File: src/rtl/cpu_types_pkg.sv
// Shared datapath types used across the CPU and its caches.
package cpu_types_pkg;

  localparam int unsigned WORD_W = 32;

  typedef logic [WORD_W-1:0] word_t;

endpackage

File: src/rtl/icache_responder_pkg.sv
// Instruction-cache types: frame layout, FSM states and address split.
package icache_responder_pkg;

  import cpu_types_pkg::*;

  localparam int unsigned ICACHE_NSETS = 16;
  localparam int unsigned ICACHE_IDX_W = 4;
  localparam int unsigned ICACHE_TAG_W = 32 - ICACHE_IDX_W - 2;

  // One direct-mapped frame.
  typedef struct packed {
    logic                    valid;
    logic [ICACHE_TAG_W-1:0] tag;
    word_t                   data;
  } icache_frame_t;

  typedef enum logic [0:0] {
    IDLE  = 1'b0,
    FETCH = 1'b1
  } icache_state_t;

  // Byte address viewed as tag / index / byte offset.
  typedef struct packed {
    logic [ICACHE_TAG_W-1:0] tag;
    logic [ICACHE_IDX_W-1:0] idx;
    logic [1:0]              bytoff;
  } icachef_t;

  // Word-align a byte address.
  function automatic word_t word_align(input word_t addr);
    return {addr[31:2], 2'b00};
  endfunction

endpackage

File: src/rtl/icache_frames.sv
// Frame storage: flop array with one combinational read port and one write port.
// Only the valid bits are reset; tag and data hold whatever was last written.
module icache_frames
  import cpu_types_pkg::*;
  import icache_responder_pkg::*;
#(
  parameter int unsigned NSETS = ICACHE_NSETS,
  parameter int unsigned IDX_W = ICACHE_IDX_W
) (
  input  logic          CLK,
  input  logic          nRST,
  input  logic [IDX_W-1:0] ridx,
  output icache_frame_t rframe,
  input  logic          wen,
  input  logic [IDX_W-1:0] widx,
  input  icache_frame_t wframe
);

  logic [NSETS-1:0]        valid_q;
  logic [ICACHE_TAG_W-1:0] tag_q  [NSETS];
  word_t                   data_q [NSETS];

  // Valid bits: cleared asynchronously so a reset invalidates the whole cache.
  always_ff @(posedge CLK or negedge nRST) begin
    if (!nRST) begin
      valid_q <= '0;
    end else if (wen) begin
      valid_q[widx] <= wframe.valid;
    end
  end

  // Tag and data payload, written on fill only.
  always_ff @(posedge CLK) begin
    if (wen) begin
      tag_q[widx]  <= wframe.tag;
      data_q[widx] <= wframe.data;
    end
  end

  // Combinational read of the indexed frame.
  always_comb begin
    rframe.valid = valid_q[ridx];
    rframe.tag   = tag_q[ridx];
    rframe.data  = data_q[ridx];
  end

endmodule

File: src/rtl/icache_responder.sv
// Direct-mapped read-only instruction cache with single-word blocking fills
// and a hit counter.
module icache_responder
  import cpu_types_pkg::*;
  import icache_responder_pkg::*;
#(
  parameter int unsigned NSETS = ICACHE_NSETS,
  parameter int unsigned IDX_W = ICACHE_IDX_W,
  parameter int unsigned TAG_W = ICACHE_TAG_W
) (
  input  logic        CLK,
  input  logic        nRST,
  input  logic        imemREN,
  input  logic [31:0] imemaddr,
  output logic        ihit,
  output logic [31:0] imemload,
  output logic        iREN,
  output logic [31:0] iaddr,
  input  logic        iwait,
  input  logic [31:0] iload,
  output logic [31:0] hit_count
);

  icache_state_t state_q, state_d;
  word_t         miss_addr_q, miss_addr_d;
  word_t         hit_count_q, hit_count_d;

  icachef_t      req_f;
  icachef_t      miss_f;
  icache_frame_t rframe;
  icache_frame_t wframe;
  logic          wen;
  logic          hit;
  logic          unused_bytoff;

  assign req_f         = icachef_t'(imemaddr);
  assign miss_f        = icachef_t'(miss_addr_q);
  // Instruction fetches are word-granular; the byte offset never matters.
  assign unused_bytoff = ^req_f.bytoff ^ ^miss_f.bytoff;

  icache_frames #(
    .NSETS (NSETS),
    .IDX_W (IDX_W)
  ) u_frames (
    .CLK    (CLK),
    .nRST   (nRST),
    .ridx   (req_f.idx),
    .rframe (rframe),
    .wen    (wen),
    .widx   (miss_f.idx),
    .wframe (wframe)
  );

  // FSM state, miss address latch and hit counter.
  always_ff @(posedge CLK or negedge nRST) begin
    if (!nRST) begin
      state_q     <= IDLE;
      miss_addr_q <= '0;
      hit_count_q <= '0;
    end else begin
      state_q     <= state_d;
      miss_addr_q <= miss_addr_d;
      hit_count_q <= hit_count_d;
    end
  end

  // Lookup, miss handling and fill sequencing.
  always_comb begin
    state_d     = state_q;
    miss_addr_d = miss_addr_q;
    wen         = 1'b0;
    wframe      = '{valid: 1'b1, tag: miss_f.tag, data: iload};
    hit         = 1'b0;
    iREN        = 1'b0;
    iaddr       = '0;

    unique case (state_q)
      IDLE: begin
        hit = imemREN & rframe.valid & (rframe.tag == req_f.tag);
        if (imemREN && !hit) begin
          miss_addr_d = word_align(imemaddr);
          state_d     = FETCH;
        end
      end
      FETCH: begin
        // Once started, a fill always runs to completion regardless of the request.
        iREN  = 1'b1;
        iaddr = miss_addr_q;
        if (!iwait) begin
          wen     = 1'b1;
          state_d = IDLE;
        end
      end
      default: state_d = IDLE;
    endcase

    hit_count_d = hit ? hit_count_q + 32'd1 : hit_count_q;
  end

  assign ihit      = hit;
  // Gating with valid keeps imemload at zero while the cache is invalidated.
  assign imemload  = rframe.valid ? rframe.data : '0;
  assign hit_count = hit_count_q;

endmodule
File: config.mk
export PLATFORM = ihp-sg13g2
export DESIGN_NAME = icache_responder
export DESIGN_NICKNAME = d
export VERILOG_FILES = /design/src/rtl/cpu_types_pkg.sv /design/src/rtl/icache_responder_pkg.sv /design/src/rtl/icache_frames.sv /design/src/rtl/icache_responder.sv
export SDC_FILE = /design/constraint.sdc
export NUM_CORES = 1
export LEC_CHECK = 0
export ABC_AREA = 1
export BUFFER_PORTS_ARGS = -buffer_cell sg13g2_buf_2
export CAP_MARGIN = 20
export CORE_ASPECT_RATIO = 1.1
export CORE_UTILIZATION = 50
export DETAILED_ROUTE_END_ITERATION = 8
export GPL_TIMING_DRIVEN = 1
export PLACE_DENSITY = 0.72
export REMOVE_ABC_BUFFERS = 1
export SLEW_MARGIN = 10
export SYNTH_ARGS = -nofsm -noshare
export SYNTH_HDL_FRONTEND = slang
export SYNTH_SLANG_ARGS = --single-unit
export TNS_END_PERCENT = 100
File: constraint.sdc
create_clock -name CLK -period 1.65 [get_ports CLK]
set_input_delay 0.165 -clock CLK [delete_from_list [all_inputs] [get_ports CLK]]
set_output_delay 0.165 -clock CLK [all_outputs]
set_load 0.02 [all_outputs]
==> run metrics, run 1 <==
status finished, violations left; failing checks max-fanout violations, negative setup slack; ANT cells 0; die width 440 um; Slew Viols, Final 0; max cap viols 0; initial DRC count 2864; RePlAce Congestion 0.498; Post-DP Area 104000 sq um; most frequent cells in the layout nand2_1, o21ai_1, dfrbpq_1; final core utilization 0.643; xor/xnor share of the synthesized area 0.00515; DIE AREA 211000 sq um; vias per cell 5.80; min Tclk post-route 2.05 ns; Clock Power Share 0.273; Final Cell Area 115000 sq um; RSZ-0062 raised after global routing yes; worst skew pair latency 0.41 ns; Cell Rows 117; PwrDens 741 nW/um^2; Hold Slack 0.0687 ns; detailed-route DRC error count 0; Starting Density 0.504; Remaining Overflow, GRT 0; Slew @ Worst Pin 0.356 ns; final HPWL from detailed placement 154000 um; Slew Limit Headroom 0.858; ranking of synthesized cells by area dfrbpq_1, o21ai_1, nand2_1; sequential share of the synthesized area 0.547; Die Y 481 um; fin cells 7839; sequential power share 0.574; multiplexer share of the synthesized area 0.00362; routed wl Metal4 10600 um; setup_tns -11.71 ns; Net Switching 18.1 mW; initial antenna violation count 0; Metal3 wire len 92500 um; Routed Antenna Nets 0; cts bufs inserted 175; HP Class in -> reg; Mapped Area 90200 sq um; Total Routing Usage GR 0.124; Crit Path Class reg -> out; cell internal pwr 67.3 mW; Final Hold Viols 0; final setup vio count 96; IO Count 166; # port buffers 161; leading area contributor after synthesis dfrbpq_1; crit share post-route 1.24; clk root buf buf_16; simple-gate share of the synthesized area 0.198; vias post-DR 45400; Routed WL 208000 um; vias in the first global route 44000; largest fanout on the critical path 2; worst setup margin -0.404 ns; global-route wire length before repair 313000 um; top-area cell type share of the netlist area 0.547; Avg Inst Size Synth 15.5 sq um; Sw Ratio 0.212; Tapcells 0; total of warnings raised by yosys 1; most common cell after layout, fill and taps aside nand2_1; cell count after placement 7578; Worst VDD drop 37.3 mV; max-fanout violation count 1; FF/Latch Area 49300 sq um; Synth Register Bits 1007; dpl ws -0.900 ns; synth unique cells 37; Static Leakage 4760 nW; nets@finish 7906; largest family of logic cells by synthesized area simple AND/OR/NAND/NOR gates; wl on Metal2 104000 um; Post-synth top flop dfrbpq_1; Top Layer Used Metal5; multi-input logic area 33700 sq um; TritonCTS clock tree built; Mapped Cells 5813; WL/cell 26.5 um; Critical Path RT 1.48 ns; clk slew on worst S/H paths 0.02 ns; Tot Pwr 85.4 mW; Max Fclk 0.487 GHz; clock buffer depth 4; post-route clock skew 0.0120 ns; htree depth 5; core footprint 179000 sq um; largest net degree at the start of global routing 17; CP arrival 1.89 ns; post-synthesis compound-gate area fraction 0.160; DRT Pass-1 Iters 5; CTS Sinks 1007; share of cells above drive strength 1 0.115; combinational power share 0.153; synth-to-layout area growth 27.6%; CP Capture Type primary output; CP Launch Type register; FILL cells 8900
state kept, by name, summed over array words and instances, names as in the netlist:
register and flops:
u_frames.data_q 512, u_frames.tag_q 416, hit_count 32, miss_addr_q 30, u_frames.valid_q 16, state_q 1
routing by layer:
layer / up-vias / track usage
Metal4: 20 / 0.00295
Metal3: 1518 / 0.200
Metal1: 23100 / -
Metal5: - / 0
Metal2: 20800 / 0.303
cells by family after synthesis:
family / Yosys count
and+or+nand+nor: 2235
muxes: 18
DFF: 1007
other: 2
xor gates and xnor gates: 32
buffers and inverters: 940
AOI/OAI and AO/OA: 1579
power groups by stage:
stage / Sequential [mW] / Combinational, mW / Clock (mW)
finish: 49.0 / 13.0 / 23.3
global route: 49.6 / 14.7 / 24.3
CTS: 48.9 / 12.7 / 23.3
detailed placement: 49.1 / 12.1 / 0
global placement: 48.9 / 11.6 / 0
floorplan: 48.1 / 8.03 / 0
area by class of cell:
cell class,instances,share of cell area
clock buffers,177,0.0697
clock inverters,1,0.0000473
inverters,410,0.0198
multi-input cells,3864,0.292
flip-flops and latches,1007,0.429
tie cells,930,0.0586
repair buffers,1450,0.131
critical path: stages, from the launching register on:
cell and delay [ns]:
dfrbpq_2 0.19, inv_2 0.03, o21ai_1 0.09, a21oi_1 0.08, o21ai_1 0.05, nand3_1 0.15
nand2_2 0.08, nor2_2 0.05, buf_2 0.08, buf_2 0.08, nand3b_1 0.12, nor3_2 0.11
nand4_1 0.16, nor2_2 0.12, buf_8 0.11
synth_stat cells (18+ instances only):
cell type and n:
buf_4 32, nor2_1 111, buf_1 410, nand3b_1 27, a21oi_1 288, nand4_1 23
dfrbpq_1 1007, nor3_1 18, nand2b_1 158, nand2_1 1364, xnor2_1 26, inv_1 404
o21ai_1 1271, buf_8 58, mux2_1 18, nand3_1 484, nand2_2 21
path summary, 6_finish.rpt:
kind / from / to / slack (ns) / cells past startpoint
worst max-delay path: u_frames.tag_q[8][11]$_DFFE_PP_ / ihit / -0.40 / 14
worst min register to register: u_frames.data_q[8][14]$_DFFE_PP_ / u_frames.data_q[8][14]$_DFFE_PP_ / 0.28 / 2
max in group asynchronous: nRST / hit_count[13]$_DFFE_PN0P_ / 0.75 / 4
min in group asynchronous: nRST / hit_count[24]$_DFFE_PN0P_ / 0.38 / 2
worst min-delay path: iload[4] / u_frames.data_q[7][4]$_DFFE_PP_ / 0.07 / 3
worst max register to register: u_frames.tag_q[9][21]$_DFFE_PP_ / hit_count[14]$_DFFE_PN0P_ / -0.27 / 19
repair_timing:
action	CTS	global route
setup buffers	29	18
pin swaps	49	59
hold endpoints to repair	108	0
hold buffers	54	0
resized for setup	260	134
setup endpoints to repair	140	191
Note: power is estimated with default switching activity, not from simulation.
==> run 2, diff against run 1 <==
--- a/config.mk
+++ b/config.mk
@@ -12,8 +12,8 @@
 export CORE_UTILIZATION = 50
 export DETAILED_ROUTE_END_ITERATION = 8
 export GPL_TIMING_DRIVEN = 1
-export PLACE_DENSITY = 0.72
-export REMOVE_ABC_BUFFERS = 1
+export PLACE_DENSITY = 0.69
+export SKIP_LAST_GASP = 1
 export SLEW_MARGIN = 10
 export SYNTH_ARGS = -nofsm -noshare
 export SYNTH_HDL_FRONTEND = slang
==> constraint.sdc (replaced) <==
create_clock -name CLK -period 2.5 [get_ports CLK]
set_input_delay 0.25 -clock CLK [delete_from_list [all_inputs] [get_ports CLK]]
set_output_delay 0.25 -clock CLK [all_outputs]
set_load 0.02 [all_outputs]
==> run metrics, run 2 (synthesis gave the netlist of run 1 again) <==
Hold Slack 0.0799 ns (was 0.0687 ns); clock buffer depth 4 (unchanged); max-fanout violation count 1 (unchanged); vias per cell 5.84 (was 5.80); status finished, violations left (unchanged); largest fanout on the critical path 8 (was 2); initial DRC count 2650 (was 2864); detailed-route DRC error count 0 (unchanged); final setup vio count 0 (was 96); final core utilization 0.608 (was 0.643); global-route wire length before repair 298000 um (was 313000 um); post-route clock skew 0.0108 ns (was 0.0120 ns); Cell Rows 117 (unchanged); worst skew pair latency 0.41 ns (about the same); Critical Path RT 2.25 ns (was 1.48 ns); htree depth 5 (unchanged); Remaining Overflow, GRT 0 (unchanged); failing checks max-fanout violations (was max-fanout violations, negative setup slack); Crit Path Class in -> out (was reg -> out); RSZ-0062 raised after global routing yes (unchanged); crit path cell chain buf_2, buf_8, buf_8, buf_2, buf_2, buf_1, o21ai_1, nand2_1, nand3_1, nand3_1, inv_1, nor2_1, nand3b_1, nor3_1, nand4_1, nor2_1, buf_2, buf_2 (was inv_2, o21ai_1, a21oi_1, o21ai_1, nand3_1, nand2_2, nor2_2, buf_2, buf_2, nand3b_1, nor3_2, nand4_1, nor2_2, buf_8); most used cell, CP buf_2; Max stage delay cell, worst path nand4_1 (was dfrbpq_2); CTS Sinks 1007 (unchanged); cell count after placement 7239 (was 7578); clk slew on worst S/H paths 0.02 ns (about the same); Max Fclk 0.425 GHz; nets@finish 7520 (was 7906); CP Launch Type input pin (was register); Total Routing Usage GR 0.118 (was 0.124); Slew @ Worst Pin 0.745 ns (was 0.356 ns); final HPWL from detailed placement 148000 um (was 154000 um); most frequent cells in the layout nand2_1, o21ai_1, dfrbpq_1 (unchanged); synth-to-layout area growth 20.5% (was 27.6%); Routed Antenna Nets 0 (unchanged); HP Class in -> reg (unchanged); Die Y 481 um (unchanged); CP Capture Type primary output (unchanged); # port buffers 161 (unchanged); core footprint 179000 sq um (unchanged); Slew Viols, Final 0 (unchanged); largest net degree at the start of global routing 17 (unchanged); min Tclk post-route 2.35 ns; crit share post-route 0.942; Final Hold Viols 0 (unchanged); Slew Limit Headroom 0.703 (was 0.858); share of cells above drive strength 1 0.0763 (was 0.115); max cap viols 0 (unchanged); largest reg by FF count u_frames.data_q (unchanged); IO Count 166 (unchanged); vias in the first global route 42600 (was 44000); Starting Density 0.504 (unchanged); initial antenna violation count 1 (was 0); PwrDens 506 nW/um^2 (was 741 nW/um^2); die width 440 um (unchanged); DRT Pass-1 Iters 5 (unchanged); cts bufs inserted 175 (unchanged); fin cells 7454 (was 7839); max FFs per register 512 (unchanged); most common cell after layout, fill and taps aside nand2_1 (unchanged); TritonCTS clock tree built (unchanged); CP arrival 2.10 ns (was 1.89 ns); Tapcells 0 (unchanged); clk root buf buf_16 (unchanged); WL/cell 26.4 um (was 26.5 um); Static Leakage 5000 nW (was 4760 nW); Routed WL 196000 um (was 208000 um); vias post-DR 43500 (was 45400); setup_tns 0 ns (was -11.71 ns); Worst VDD drop 19.1 mV (was 37.3 mV); Crit path largest cell delay 0.16 ns (was 0.19 ns); DIE AREA 211000 sq um (unchanged); RePlAce Congestion 0.478 (was 0.498)
## run 2: cell count changes in the layout (fill, tap and decap cells not counted), sizes merged
| cell | delta |
|---|---|
| buf | -367 |
| dlygate4sd3 | -19 |
| antennanp | +1 |
## run 2: repair_timing
action,4_1_cts,5_1_grt
endpoints found under the hold margin,41,0
setup buffers,0,1
endpoints found under the setup margin,1,19
resized for setup,1,22
pin swaps,0,2
hold buffers,35,0
## run 2: critical path, delay by kind of cell
family          cells  cell delay (ns)
buf+inv             9             1.00
simple gates        8             0.78
compound gates      1             0.08
## run 2: layer usage
layer / up-vias / routed length [um] / track usage
Metal1: 22300 / - / -
Metal2: 20000 / 101000 / 0.291
Metal3: 1262 / 85100 / 0.186
Metal4: 13 / 9780 / 0.00394
Metal5: - / 125 / 0
## run 2: power breakdown
group          internal (mW)  total [mW]  switching (mW)
Clock                   10.3        15.4            5.06
Combinational           3.12        7.41            4.29
Sequential              30.2        32.3            2.06
Total                   43.6        55.1            11.4
## run 2: final cells by class
type,count,area (sq um)
Fill cell,9421,70200
Clock inverter,1,5.44
Inverter,410,2250
Sequential cell,1007,49300
Antenna cell,1,5.44
Clock buffer,177,8030
Timing Repair Buffer,1064,9310
Tie cell,930,6750
Multi-Input combinational cell,3864,33100
## run 2: path summary, 6_finish.rpt
check | startpoint | endpoint | slack (ns) | cells past startpoint
setup reg to reg | hit_count[0]$_DFFE_PN0P_ | hit_count[31]$_DFFE_PN0P_ | 0.35 | 14
hold / removal | imemaddr[23] | miss_addr_q[23]$_DFFE_PN0P_ | 0.08 | 3
min in group asynchronous | nRST | hit_count[10]$_DFFE_PN0P_ | 0.13 | 1
hold reg to reg | u_frames.data_q[14][18]$_DFFE_PP_ | u_frames.data_q[14][18]$_DFFE_PP_ | 0.28 | 2
max in group asynchronous | nRST | miss_addr_q[2]$_DFFE_PN0P_ | 1.62 | 4
setup / recovery | imemaddr[4] | ihit | 0.15 | 18
## run 2: stage by stage
step / instance area [sq um] / setup slack (ns) / power [mW]
3_5_place_dp: 100000 / -0.0451 / 39.6
5_1_grt: 109000 / -0.0223 / 57.1
4_1_cts: 109000 / 0.00412 / 55.0
3_3_place_gp: 100000 / 0.0113 / 39.2
6_report: 109000 / 0.146 / 55.1
2_1_floorplan: 97000 / 0.653 / 37.3
==> run 3, diff against run 2 <==
--- a/config.mk
+++ b/config.mk
@@ -5,7 +5,6 @@
 export SDC_FILE = /design/constraint.sdc
 export NUM_CORES = 1
 export LEC_CHECK = 0
-export ABC_AREA = 1
 export BUFFER_PORTS_ARGS = -buffer_cell sg13g2_buf_2
 export CAP_MARGIN = 20
 export CORE_ASPECT_RATIO = 1.1
==> run metrics, run 3 <==
status finished, violations left (unchanged); failing checks max-fanout violations (unchanged); # port buffers 161 (unchanged); Hold Slack 0.0751 ns (was 0.0799 ns); reg2reg path depth 12 (was 14); vias per cell 6.04 (was 5.84); leading area contributor after synthesis dfrbpq_1 (unchanged); Worst VDD drop 12.7 mV (was 19.1 mV); Slew Viols, Final 0 (unchanged); worst r2r src u_frames.tag_q[14][10]$_DFFE_PP_ (was hit_count[0]$_DFFE_PN0P_); synth cell count leaders mux2_1, dfrbpq_1, buf_1 (was nand2_1, o21ai_1, dfrbpq_1); global-route wire length before repair 235000 um (was 298000 um); crit path launch u_frames.tag_q[9][13]$_DFFE_PP_ (was imemaddr[4]); vias post-DR 26700 (was 43500); Mapped Area 85000 sq um (was 90200 sq um); Crit Path Class reg -> out (was in -> out); synth-to-layout area growth 21.0% (was 20.5%); dpl ws -0.387 ns (was -0.0451 ns); Routed Antenna Nets 0 (unchanged); initial DRC count 1180 (was 2650); HP Class in -> reg (unchanged); Max stage delay cell, worst path or4_1 (was nand4_1); CP arrival 2.15 ns (was 2.10 ns); max cap viols 0 (unchanged); top-area cell type share of the netlist area 0.580 (was 0.547); max FFs per register 512 (unchanged); Mapped Cells 3012 (was 5813); reg2reg end hit_count[29]$_DFFE_PN0P_ (was hit_count[31]$_DFFE_PN0P_); detailed-route DRC error count 0 (unchanged); Crit path largest cell delay 0.25 ns (was 0.16 ns); largest reg by FF count u_frames.data_q (unchanged); clock buffer depth 4 (unchanged); wl on Metal2 86900 um (was 101000 um); Static Leakage 4950 nW (was 5000 nW); CTS Sinks 1007 (unchanged); hold depth 2 (was 3); Slew @ Worst Pin 0.612 ns (was 0.745 ns); Metal3 wire len 71200 um (was 85100 um); Final Hold Viols 0 (unchanged); Slew Limit Headroom 0.756 (was 0.703); DRT Pass-1 Iters 4 (was 5); die width 428 um (was 440 um); critical path endpoint ihit (unchanged); core footprint 169000 sq um (was 179000 sq um); Max Fclk 0.417 GHz (was 0.425 GHz); Critical Path RT 2.25 ns (about the same); min Tclk post-route 2.40 ns (was 2.35 ns); WL/cell 36.1 um (was 26.4 um); IO Count 166 (unchanged); vias in the first global route 29300 (was 42600); total of warnings raised by yosys 1 (unchanged); nets@finish 4494 (was 7520); worst setup margin 0.102 ns (was 0.146 ns); Total Routing Usage GR 0.103 (was 0.118); Avg Inst Size Synth 28.2 sq um (was 15.5 sq um); initial antenna violation count 1 (unchanged); ANT cells 0 (was 1); Cell Rows 114 (was 117); Remaining Overflow, GRT 0 (unchanged); clk root buf buf_16 (unchanged); Metal4 usage 0.000882 (was 0.00394); cts bufs inserted 175 (unchanged); largest fanout on the critical path 2 (was 8); most frequent cells in the layout mux2_1, dfrbpq_1, tiehi (was nand2_1, o21ai_1, dfrbpq_1); Tapcells 0 (unchanged); Synth Register Bits 1007 (unchanged); final setup vio count 0 (unchanged); RSZ-0062 raised after global routing yes (unchanged); PwrDens 549 nW/um^2 (was 506 nW/um^2); routed wl Metal4 1880 um (was 9780 um); top-count cell post-synth mux2_1 (was nand2_1); post-route clock skew 0.0128 ns (was 0.0108 ns); clk slew on worst S/H paths 0.02 ns (about the same); synth unique cells 37 (unchanged); sequential share of the synthesized area 0.580 (was 0.547); Routed WL 160000 um (was 196000 um); Hold Startpoint imemaddr[22] (was imemaddr[23]); gr busiest metal Metal2 (unchanged); Post-synth top flop dfrbpq_1 (unchanged); Starting Density 0.503 (was 0.504); htree depth 5 (unchanged); max-fanout violation count 1 (unchanged); RePlAce Congestion 0.466 (was 0.478); Die Y 468 um (was 481 um); largest net degree at the start of global routing 17 (unchanged); ranking of synthesized cells by area dfrbpq_1, mux2_1, mux4_1 (was dfrbpq_1, o21ai_1, nand2_1); worst skew pair latency 0.41 ns (about the same); crit share post-route 0.959 (was 0.942); Metal3 Use GR 0.167 (was 0.186); Metal2 usage 0.251 (was 0.291); DIE AREA 200000 sq um (was 211000 sq um); crit path cell chain mux4_1, xor2_1, o21ai_1, nand3_1, or4_1, a221oi_1, nand4_1, buf_2, nor2_2, buf_2 (was buf_2, buf_8, buf_8, buf_2, buf_2, buf_1, o21ai_1, nand2_1, nand3_1, nand3_1, inv_1, nor2_1, nand3b_1, nor3_1, nand4_1, nor2_1, buf_2, buf_2); most common cell after layout, fill and taps aside mux2_1 (was nand2_1); r2r setup slk 0.16 ns (was 0.35 ns); share of cells above drive strength 1 0.110 (was 0.0763); CP Launch Type register (was input pin); TritonCTS clock tree built (unchanged); final HPWL from detailed placement 118000 um (was 148000 um); CP Capture Type primary output (unchanged); most used cell, CP buf_2 (unchanged)
## run 3: cell count changes after synthesis, sizes merged, moves of 26 or more
cell	previous run	this run
a21oi	290	9
and2	1	34
buf	530	358
inv	410	21
mux2	18	1018
mux4	0	264
nand2	1385	25
nand2b	160	11
nand3	484	13
nor2	116	29
nor2b	7	33
o21ai	1271	11
xor2	6	49
## run 3: critical path, delay by kind of cell (launching register included)
family | cells | cell delay [ns]
AOI/OAI and AO/OA | 2 | 0.32
xor gates and xnor gates | 1 | 0.14
buffers and inverters | 2 | 0.24
DFF | 1 | 0.19
muxes | 1 | 0.19
and+or+nand+nor | 4 | 0.67
## run 3: area by class of cell
class	count	area, sq um
Sequential cell	1007	49300
Fill cell	7791	66300
Clock buffer	177	8030
Multi-Input combinational cell	1624	32400
Timing Repair Buffer	667	6280
Inverter	21	116
Tie cell	930	6750
Clock inverter	1	5.44
## run 3: stage by stage
| step | power (mW) | setup TNS [ns] | util | instance area, sq um | std cells |
|---|---|---|---|---|---|
| floorplan | 38.7 | 0 | - | 91800 | 3940 |
| global placement | 41.0 | -9.94 | 0.557 | 94200 | 4213 |
| detailed placement | 41.2 | -9.75 | 0.557 | 94200 | 4213 |
| CTS | 56.6 | -0.0120 | 0.607 | 103000 | 4423 |
| global route | 58.3 | -0.0985 | 0.608 | 103000 | 4427 |
| finish | 56.4 | 0 | 0.608 | 103000 | 4427 |
## run 3: how the worst min path moves through the flow
stage / slack, ns / endpoint
finish: 0.08 / miss_addr_q[22]$_DFFE_PN0P_
global route: 0.01 / miss_addr_q[25]$_DFFE_PN0P_
CTS: 0.002 / miss_addr_q[30]$_DFFE_PN0P_
detailed placement: 0.27 / hit_count[31]$_DFFE_PN0P_
global placement: 0.27 / u_frames.valid_q[8]$_DFFE_PN0P_
floorplan: 0.26 / u_frames.valid_q[12]$_DFFE_PN0P_
## run 3: what timing repair did
action | in CTS | in global routing
endpoints found under the hold margin | 76 | 6
setup buffers | 0 | 0
gates resized for setup | 3 | 13
endpoints found under the setup margin | 4 | 14
pin swaps | 0 | 4
hold buffers | 32 | 4
## run 3: where the power goes
part | switching, mW | internal, mW
Sequential | 2.21 | 30.5
Clock | 5.00 | 10.3
Combinational | 2.91 | 5.47
Total | 10.1 | 46.3
## run 3: kinds of logic after synthesis
family                 synth area share
XOR/XNOR                         0.0137
other                          0.000171
AO/OA/AOI/OAI                   0.00284
buffers and inverters            0.0396
multiplexers                      0.335
AND/OR/NAND/NOR                  0.0282
flip-flops                        0.580
## run 3: layer usage
metal	vias to the layer above	part of all wire
Metal1	14000	-
Metal2	12500	0.54
Metal3	260	0.45
Metal4	2	0.012
Metal5	-	0.000025
